==> src/rtl/prefetch_issue_q.sv <==
// Prefetch issue queue: circular buffer of filtered prefetch candidates issued to memory
// under an outstanding cap. Define PFQ_DROP_STATS_EN to enable the full-queue drop counter.
module prefetch_issue_q #(
    parameter int DEPTH_LOG2 = 2,
    parameter int MAX_OUT    = 2
) (
    input  logic                  clk,
    input  logic                  rst,
    input  logic                  pf_v,
    input  logic [15:0]           pf_addr,
    input  logic                  demand_v,
    input  logic [15:0]           demand_addr,
    output logic                  mem_v,
    output logic [15:0]           mem_addr,
    input  logic                  mem_ready,
    input  logic                  mem_resp_v,
    output logic [DEPTH_LOG2:0]   count,
    output logic [15:0]           drop_cnt
);
    localparam int DEPTH = 1 << DEPTH_LOG2;
    localparam int OUT_W = $clog2(MAX_OUT + 1);
    localparam logic [DEPTH_LOG2:0] FULL_CNT = (DEPTH_LOG2 + 1)'(DEPTH);
    localparam logic [OUT_W-1:0]    OUT_MAX  = OUT_W'(MAX_OUT);

    logic [DEPTH-1:0]      slot_v_q, slot_v_d;
    logic [15:0]           slot_addr_q [DEPTH];
    logic [15:0]           slot_addr_d [DEPTH];
    logic [DEPTH_LOG2-1:0] head_q, head_d, tail_q, tail_d;
    logic [DEPTH_LOG2:0]   count_q, count_d;
    logic [OUT_W-1:0]      out_q, out_d;
    logic                  head_v, fire, skip, pop, full, dup_hit, demand_hit, enq;

    always_comb begin
        head_v     = slot_v_q[head_q];
        mem_v      = (count_q != '0) && head_v && (out_q < OUT_MAX);
        mem_addr   = mem_v ? slot_addr_q[head_q] : 16'h0;
        fire       = mem_v && mem_ready;
        skip       = (count_q != '0) && !head_v;
        pop        = fire || skip;
        full       = (count_q == FULL_CNT);
        demand_hit = demand_v && (demand_addr == pf_addr);
        dup_hit    = 1'b0;
        for (int i = 0; i < DEPTH; i++) begin
            if (slot_v_q[i] && (slot_addr_q[i] == pf_addr)) begin
                dup_hit = 1'b1;
            end
        end
        enq = pf_v && !full && !dup_hit && !demand_hit;
    end

    // A demand that hits the head slot while it is handing off loses to the issue.
    always_comb begin
        slot_v_d    = slot_v_q;
        slot_addr_d = slot_addr_q;
        head_d      = head_q;
        tail_d      = tail_q;
        count_d     = count_q;
        out_d       = out_q;
        if (demand_v) begin
            for (int i = 0; i < DEPTH; i++) begin
                if (slot_v_q[i] && (slot_addr_q[i] == demand_addr) &&
                    !(fire && (head_q == DEPTH_LOG2'(i)))) begin
                    slot_v_d[i] = 1'b0;
                end
            end
        end
        if (pop) begin
            slot_v_d[head_q] = 1'b0;
            head_d           = head_q + 1'b1;
        end
        if (enq) begin
            slot_v_d[tail_q]    = 1'b1;
            slot_addr_d[tail_q] = pf_addr;
            tail_d              = tail_q + 1'b1;
        end
        case ({enq, pop})
            2'b10:   count_d = count_q + 1'b1;
            2'b01:   count_d = count_q - 1'b1;
            default: count_d = count_q;
        endcase
        if (fire && !mem_resp_v) begin
            out_d = out_q + 1'b1;
        end else if (!fire && mem_resp_v && (out_q != '0)) begin
            out_d = out_q - 1'b1;
        end
    end

    always_ff @(posedge clk) begin
        if (rst) begin
            slot_v_q <= '0;
            head_q   <= '0;
            tail_q   <= '0;
            count_q  <= '0;
            out_q    <= '0;
        end else begin
            slot_v_q <= slot_v_d;
            head_q   <= head_d;
            tail_q   <= tail_d;
            count_q  <= count_d;
            out_q    <= out_d;
        end
    end

    // Address payload needs no reset; it is only observed behind a set valid bit.
    always_ff @(posedge clk) begin
        slot_addr_q <= slot_addr_d;
    end

    assign count = count_q;

`ifdef PFQ_DROP_STATS_EN
    logic [15:0] drop_q, drop_d;

    always_comb begin
        drop_d = drop_q;
        if (pf_v && full && (drop_q != 16'hFFFF)) begin
            drop_d = drop_q + 16'd1;
        end
    end

    always_ff @(posedge clk) begin
        if (rst) begin
            drop_q <= '0;
        end else begin
            drop_q <= drop_d;
        end
    end

    assign drop_cnt = drop_q;
`else
    assign drop_cnt = 16'h0;
`endif

endmodule

==> config.mk <==
export PLATFORM = asap7
export DESIGN_NAME = prefetch_issue_q
export DESIGN_NICKNAME = d
export VERILOG_FILES = /design/src/rtl/prefetch_issue_q.sv
export SDC_FILE = /design/constraint.sdc
export NUM_CORES = 1
export LEC_CHECK = 0
export BUFFER_PORTS_ARGS = -buffer_cell BUFx4_ASAP7_75t_R
export CAP_MARGIN = 5
export CORE_UTILIZATION = 45
export CORNER = WC
export CTS_BUF_LIST = BUFx16f_ASAP7_75t_R
export DETAILED_ROUTE_END_ITERATION = 8
export PLACE_DENSITY = 0.68
export SYNTH_ARGS = -nofsm -noshare
export SYNTH_HDL_FRONTEND = slang
export SYNTH_SLANG_ARGS = --single-unit
==> constraint.sdc <==
# times in ps, capacitances in fF
create_clock -name clk -period 500 [get_ports clk]
set_clock_uncertainty 5 [all_clocks]
set_input_delay 25 -clock clk [delete_from_list [all_inputs] [get_ports clk]]
set_output_delay 25 -clock clk [all_outputs]
set_load 1 [all_outputs]
==> reports/results.ini, run 1 <==
[final_layout]
multi_input_area_um2=55.2
seq_area_um2=22.5
syn2layout_area_growth_pct=17.1
fill_cells=974
utilization=0.538
nNetsFinal=843
drive_above_1_share=0.567
diodes=0
stdcell_count=911
stdcell_area_um2=103

[synthesis]
synth_area_um2=88.1
synth_cell_types=40
synthArstFlopShare=0
ys_ff_latch=77
synth_top_flop_cell=DFFHQNx1
avgSynthCellArea_um2=0.130
yosysTopAreaCell=DFFHQNx1
synthCells=677
yosys_warnings=1
synth_most_common_cell=NAND2x1
synth_top_cells_by_area=DFFHQNx1, XOR2x2, NAND2x1
synth_top_area_share=0.255
synth_seq_area_share=0.255
synth_common_cells=NAND2x1, OA21x2, XOR2x2, DFFHQNx1, INVx1

[detailed_routing]
num_vias=6726
ant_nets=0
vias_per_cell=7.38
dr.first_iter.drc_count=165
totalWireLength_um=2390
first_pass_iters=4
drt-wirelength-per-cell_um=2.62
remaining_drc_errors=0

[placed_design]
numPortBuffers=57
gp_congestion=0.652
place_hpwl_um=1900
placed_area_um2=98.6
dp_cells=888

[global_routing]
grt_use_total=0.111
grt_max_degree=37
grt_overflow=0
grt_pass1_vias=6009
grt_pass1_wl_um=3510

[pwr]
ir_drop_mv=2.91
power_density_nw_per_um2=11100
leakagePower_nw=1240
power_mw=1.15

[critical_path]
worst_setup_path_start_kind=register
crit_end=slot_addr_q[56]
worst-path-max-fanout=16
r2r_cells=8
reg2reg_slack_ps=-11
worstSetupPathType=reg -> reg
crit_arrival_ps=564
r2r_start=slot_addr_q[19]
end_kind=register
required_ps=553
r2r-end=slot_addr_q[56]
critPathLaunch=slot_addr_q[19]

[timing]
fmax_ghz=1.96
final-setup-viol-count=36
maxSlewHeadroom=0.471
fin_crit_ps=511
worst_slew_pin_slew_ps=169
fin_ws_ps=-11.3
slew_viol_final=0
hold_viol=0
rsz0062_at_grt=true
min_period_over_period=1.02

[worst_hold_path]
hold_class=in -> reg

[die]
initial_core_util=0.459
io_pins=74
fp.dieW_um=16.0
core_um2=192
die_area_um2=256
rows=51
die_h_um=16.0

[clock_network]
root_buffer=BUFx16f
clkLatencyLatePin_ps=67
htree_levels=3
cts_sinks=77
cts.clk_slew.worst_paths_ps=17
tritoncts=done
cts.path.max_buffers=2
cts_made_buffers=9

[run_status]
run_status=finished, violations left
violations=negative setup slack

[flow_run]
drv_cap=0

[repair_timing]
item / in CTS / in global routing
pin swaps: 2 / 2
gates cloned: 0 / 2
endpoints found under the setup margin: 65 / 67
resized for setup: 3 / 14
hold buffers: 1 / 0
hold endpoints to repair: 5 / 0
setup buffers: 1 / 4
[power breakdown]
| part | total [mW] | switching, mW | internal (mW) |
|---|---|---|---|
| Sequential | 0.315 | 0.0495 | 0.265 |
| Combinational | 0.676 | 0.285 | 0.390 |
| Clock | 0.159 | 0.0606 | 0.0985 |
[per-stage QoR]
stage	hold WS, ps	TNS (ps)	setup WS [ps]
after detailed placement	62.4	-240	-8.24
after CTS	13.5	0	0.00377
final	15.9	-183	-11.3
after floorplan	37.1	-719	-15.3
after global routing	15.4	-394	-15.5
after global placement	62.1	-47.2	-4.23
[logic make-up (layout without fill, tap and decap cells)]
| family | after synthesis | after routing | share of synthesized area |
|---|---|---|---|
| buf+inv | 138 | 255 | 0.128 |
| flops | 77 | 77 | 0.255 |
| other cells | 1 | 16 | 0.000496 |
| xor+xnor | 107 | 107 | 0.195 |
| compound gates | 181 | 181 | 0.239 |
| simple gates | 173 | 173 | 0.183 |
[worst max-delay path, cell delays in order, from the launching register on]
cell	delay [ps]
DFFHQNx1	83
XOR2x2	57
AND4x1	44
AND5x1	69
AO32x1	65
OR5x1	62
BUFx6f	50
NOR2x1	23
AO21x1	35
[sequential cells by signal, indices dropped and copies added, names as in the netlist]
register,cells
out_q,2
slot_addr_q,64
head_q,2
count,3
tail_q,2
slot_v_q,4
[metal layers]
layer | wire (um) | global-route usage
M2 | 849 | 0.257
M3 | 1150 | 0.222
M4 | 326 | 0.0348
M5 | 61 | 0.0250
M6 | 0 | 0
M7 | 0 | 0
[area by class of cell]
type / count / area share
Sequential cell: 77 / 0.218
Multi-Input combinational cell: 461 / 0.535
Timing Repair Buffer: 180 / 0.154
Tap cell: 102 / 0.0288
Clock buffer: 9 / 0.0280
Tie cell: 16 / 0.00679
Inverter: 60 / 0.0260
Clock inverter: 6 / 0.00311
[cells in the final DEF, fill, tap and decap left out, types with 5 or more instances in the layout]
master and instances:
XNOR2x2 25, INVx2 6, OA211x2 39, AND2x2 8, OA21x2 82, AND4x1 21
AOI22x1 12, BUFx3 9, TIELOx1 16, OR4x1 5, AO21x1 11, XOR2x2 80
AND3x1 5, AOI21x1 5, AND5x1 11, INVx1 59, DFFHQNx1 76, OA222x2 5
NAND2x1 84, BUFx4 57, BUFx16f 9, OA22x2 5, NAND2x2 12, BUFx6f 6
OR3x1 6, NOR2x1 13, BUFx2 103
[worst min-delay path by stage]
stage | start | to | depth (start not counted)
final | rst | slot_v_q[2] | 3
after global routing | rst | slot_v_q[0] | 3
after CTS | rst | slot_v_q[2] | 3
after detailed placement | rst | slot_v_q[2] | 2
after global placement | rst | slot_v_q[2] | 2
after floorplan | pf_addr[8] | slot_addr_q[24] | 1
Note: power is estimated with default switching activity, not from simulation.
==> run 2: changes to the inputs <==
==> config.mk (replaced) <==
export PLATFORM = asap7
export DESIGN_NAME = prefetch_issue_q
export DESIGN_NICKNAME = d
export VERILOG_FILES = /design/src/rtl/prefetch_issue_q.sv
export SDC_FILE = /design/constraint.sdc
export NUM_CORES = 1
export LEC_CHECK = 0
export CAP_MARGIN = 5
export CORE_UTILIZATION = 45
export CORNER = WC
export DETAILED_ROUTE_END_ITERATION = 8
export DONT_BUFFER_PORTS = 1
export SYNTH_ARGS = -nofsm -noshare
export SYNTH_HDL_FRONTEND = slang
export SYNTH_SLANG_ARGS = --single-unit
==> constraint.sdc (replaced) <==
# times in ps, capacitances in fF
create_clock -name clk -period 590 [get_ports clk]
set_clock_uncertainty 5 [all_clocks]
set_input_delay 29.5 -clock clk [delete_from_list [all_inputs] [get_ports clk]]
set_output_delay 29.5 -clock clk [all_outputs]
set_load 1 [all_outputs]
==> run 2 against run 1 <==
Against the previous run: the run now ends clean; global-route usage grew 1.4 points; via count grew 2.1%; combinational power shrank 26%; clock power shrank 44%; first-iteration DRC count shrank 3.0%; count of clock-buffer cells in the layout grew 4; sequential power shrank 9.5%; final cell count shrank 6.0%; sequential share of layout area grew 2.0 points; register-to-register slack gained 18 ps; utilization shrank 4.6 points; critical endpoint is now slot_addr_q[29].
==> reports/results.ini, run 2 (synthesis gave the netlist of run 1 again) <==
[final_layout]
fill_cells=1047
seq_area_um2=22.5
nNetsFinal=788
multi_input_area_um2=54.4
drive_above_1_share=0.521
layout_commonest_cell=BUFx2
final_cell_mix=BUFx2, NAND2x1, OA21x2
syn2layout_area_growth_pct=7.10
top_register=slot_addr_q
largest_reg_flops=64
utilization=0.492
diodes=0

[die]
die_area_um2=256
rows=51
io_pins=74
core_um2=192
fp.dieW_um=16.0
die_h_um=16.0
initial_core_util=0.459

[placed_design]
gp_congestion=0.628
numPortBuffers=0
place_hpwl_um=1850

[timing]
hold_viol=0
min_period_over_period=0.988
fin_setup_tns_ps=0
rsz0062_at_grt=false
worst_slew_pin_slew_ps=222
maxSlewHeadroom=0.307
fin_crit_ps=583
slew_viol_final=0
fmax_ghz=1.72
final-setup-viol-count=0

[critical_path]
worst_path_largest_cell_delay_ps=107
worst_setup_path_start_kind=register
cp_slowest_cell=DFFHQNx1
worstSetupPathType=reg -> reg
worst-path-max-fanout=33
path_cells=XOR2x2, AND4x1, AND4x1, AO221x1, OR5x1, BUFx5, OA21x2, BUFx2
end_kind=register
crit_top_cell=AND4x1
crit_arrival_ps=655
required_ps=662

[detailed_routing]
dr.first_iter.drc_count=160
ant_nets=0
totalWireLength_um=2690
vias_per_cell=8.03
remaining_drc_errors=0
drt-wirelength-per-cell_um=3.15
first_pass_iters=4
num_vias=6870

[pwr]
power_frac_comb=0.574
leakagePower_nw=1030
p_switching_mw=0.310
switching_share=0.353
pwr-share-seq=0.324
ir_drop_mv=2.27
power_frac_clock=0.102
power_mw=0.877
intPower_mw=0.567
power_density_nw_per_um2=9300

[flow_run]
drv_cap=0

[global_routing]
busiest_layer=M2
m4_usage=0.0556
use_m2=0.276
grt_use_total=0.125
grt_use_m3=0.242
grt_pass1_vias=5889
grt_pass1_wl_um=3770
grt_max_degree=46
grt_overflow=0

[clock_network]
clkLatencyLatePin_ps=96
cts_sinks=77
cts.clk_slew.worst_paths_ps=39
tritoncts=done
cts_made_buffers=9
htree_levels=3
root_buffer=BUFx4
cts.path.max_buffers=2

[worst_hold_path]
hold_class=in -> reg

[run_status]
run_status=finished clean

run 2: repair_timing:
item | CTS | global route
gates resized for setup | 0 | 2
setup buffers | 0 | 18
endpoints found under the setup margin | 0 | 13
hold endpoints to repair | 77 | 10
hold buffers | 57 | 6
run 2: worst paths after layout:
check	to	cells past startpoint	slack [ps]	start
hold reg to reg	slot_v_q[1]	2	95	slot_v_q[1]
setup / recovery	slot_addr_q[29]	8	7	slot_addr_q[1]
setup reg to reg	slot_addr_q[29]	8	7	slot_addr_q[1]
hold / removal	slot_v_q[0]	4	4	rst
run 2: area by class of cell:
class / instances / area share
clock buffers: 13 / 0.0185
clock inverters: 2 / 0.00155
inverters: 60 / 0.0283
multi-input cells: 461 / 0.576
flip-flops and latches: 77 / 0.238
well taps: 102 / 0.0315
tie cells: 16 / 0.00742
repair buffers: 125 / 0.0983
run 2: metrics by stage:
step | cell area [um^2] | setup slack [ps] | hold slack (ps) | std cells
after global routing | 94.4 | 1.80 | 0.352 | 856
final | 94.4 | 7.00 | 4.05 | 856
after global placement | 86.5 | 37.5 | 17.2 | 760
after detailed placement | 86.5 | 35.6 | 17.4 | 760
after floorplan | 88.8 | 71.6 | 41.6 | 692
after CTS | 92.6 | 9.66 | 0.505 | 832
run 2: worst max-delay path, delay by kind of cell, from the launching register on:
| family | cells | cell delay, ps |
|---|---|---|
| AO/OA/AOI/OAI | 2 | 130 |
| XOR/XNOR | 1 | 63 |
| buffers and inverters | 2 | 88 |
| flip-flops | 1 | 107 |
| AND/OR/NAND/NOR | 3 | 151 |
run 2: metal layers:
layer,vias up,wire length (um)
M7,-,0
M6,0,12
M5,4,76
M4,79,399
M3,593,1260
M2,3783,951
M1,2411,-
run 2: power groups by stage:
stage / registers, mW / clock network [mW] / logic [mW]
after floorplan: 0.298 / 0 / 0.397
after global placement: 0.293 / 0 / 0.454
after detailed placement: 0.294 / 0 / 0.457
after CTS: 0.289 / 0.0887 / 0.479
after global routing: 0.288 / 0.0929 / 0.521
final: 0.285 / 0.0894 / 0.503
==> run 3: changes to the inputs <==
--- a/config.mk
+++ b/config.mk
@@ -10,6 +10,7 @@
 export CORNER = WC
 export DETAILED_ROUTE_END_ITERATION = 8
 export DONT_BUFFER_PORTS = 1
+export SETUP_SLACK_MARGIN = 50.0
 export SYNTH_ARGS = -nofsm -noshare
 export SYNTH_HDL_FRONTEND = slang
 export SYNTH_SLANG_ARGS = --single-unit
==> run 3 against run 2 <==
Against the previous run: largest cell class unchanged; highest routed layer unchanged; critical endpoint is now slot_addr_q[60]; register-to-register slack improved by 49 ps; first-iteration DRC count did not move; clock power barely moved; non-clock buffer count fell by 4; sequential power fell by 2%; critical path depth fell by 1; worst setup slack improved by 49 ps; die area did not move; combinational power rose by 0.8%; count of clock-buffer cells in the layout did not move; sequential share of layout area barely moved.
==> reports/results.ini, run 3 (synthesis gave the netlist of run 1 again) <==
[final_layout]
fill_cells=1043
final_cell_mix=BUFx2, NAND2x1, OA21x2
utilization=0.491
largest_reg_flops=64
drive_above_1_share=0.523
multi_input_area_um2=54.4
top_register=slot_addr_q
layout_commonest_cell=BUFx2
syn2layout_area_growth_pct=6.97
diodes=0
nNetsFinal=784
seq_area_um2=22.5
stdcell_count=852

[clock_network]
clkLatencyLatePin_ps=96
cts_made_buffers=9
htree_levels=3
cts.clk_slew.worst_paths_ps=38
cts_sinks=77
cts.path.max_buffers=2
tritoncts=done
root_buffer=BUFx4

[placed_design]
dp_cells=760
numPortBuffers=0
place_hpwl_um=1850
preCtsSetupSlack_ps=35.6
gp_congestion=0.628

[global_routing]
grt_overflow=0
busiest_layer=M2
grt_max_degree=46
grt_pass1_wl_um=3770
use_m2=0.276
grt_use_m3=0.241
grt_use_total=0.125
grt_pass1_vias=5850
m4_usage=0.0590

[die]
die_area_um2=256
die_h_um=16.0
fp.dieW_um=16.0
initial_core_util=0.459
io_pins=74
rows=51
core_um2=192

[timing]
min_period_over_period=0.904
fin_setup_tns_ps=0
slew_viol_final=0
worst_slew_pin_slew_ps=232
hold_viol=0
final-setup-viol-count=0
rsz0062_at_grt=false
maxSlewHeadroom=0.275
fin_crit_ps=534
fin_ws_ps=56.4
fmax_ghz=1.87

[critical_path]
required_ps=660
path_cells=OA21x2, AND5x1, AO32x2, OR5x1, BUFx5, NAND2x1, OA21x2
end_kind=register
crit_arrival_ps=604
cp_slowest_cell=DFFHQNx1
crit_top_cell=OA21x2
worst_setup_path_start_kind=register
worst_path_largest_cell_delay_ps=123
r2r_cells=7
worstSetupPathType=reg -> reg
worst-path-max-fanout=25

[worst_hold_path]
holdPathStages=3
hold_class=in -> reg

[detailed_routing]
totalWireLength_um=2720
dr.first_iter.drc_count=160
drt-wirelength-per-cell_um=3.19
ant_nets=0
first_pass_iters=6
vias_per_cell=7.99
remaining_drc_errors=0
num_vias=6806

[pwr]
ir_drop_mv=2.30
power_mw=0.875
leakagePower_nw=1030
power_density_nw_per_um2=9280

[flow_run]
drv_cap=0

[run_status]
run_status=finished clean

## run 3: path summary, 6_finish.rpt
kind,start,slack (ps),end
max,slot_addr_q[20],56,slot_addr_q[60]
min,pf_addr[11],2,slot_addr_q[27]
max reg2reg,slot_addr_q[20],56,slot_addr_q[60]
min reg2reg,slot_v_q[1],95,slot_v_q[1]
## run 3: power breakdown
group	leakage (nW)	switching, mW	internal [mW]
clock network	33.9	0.0440	0.0451
logic	755	0.210	0.296
registers	243	0.0555	0.223
total	1030	0.310	0.564
## run 3: final cells by class
class / count / share of cell area
Tap cell: 102 / 0.0316
Clock inverter: 2 / 0.00155
Tie cell: 16 / 0.00743
Inverter: 60 / 0.0283
Sequential cell: 77 / 0.239
Clock buffer: 13 / 0.0186
Timing Repair Buffer: 121 / 0.0967
Multi-Input combinational cell: 461 / 0.577
## run 3: metal layers
layer | wire, um | up-vias
M1 | - | 2403
M2 | 931 | 3689
M3 | 1260 | 628
M4 | 434 | 82
M5 | 82 | 4
M6 | 10 | 0
M7 | 0 | -
## run 3: repair_timing
| item | CTS | global route |
|---|---|---|
| gates resized for setup | 4 | 3 |
| hold buffers | 44 | 5 |
| hold endpoints to repair | 77 | 13 |
| setup endpoints to repair | 60 | 62 |
| setup buffers | 10 | 18 |
## run 3: worst max-delay path, delay by kind of cell, from the launching register on
| kind | cells | cell delay [ps] |
|---|---|---|
| AO/OA/AOI/OAI | 3 | 157 |
| AND/OR/NAND/NOR | 3 | 152 |
| flip-flops | 1 | 123 |
| buffers and inverters | 1 | 63 |
## run 3: stage by stage
stage / cell area (um^2) / hold WS (ps)
floorplan: 88.8 / 41.6
global placement: 86.5 / 17.2
detailed placement: 86.5 / 17.4
CTS: 92.4 / 0.616
global route: 94.2 / 0.0712
finish: 94.2 / 2.21
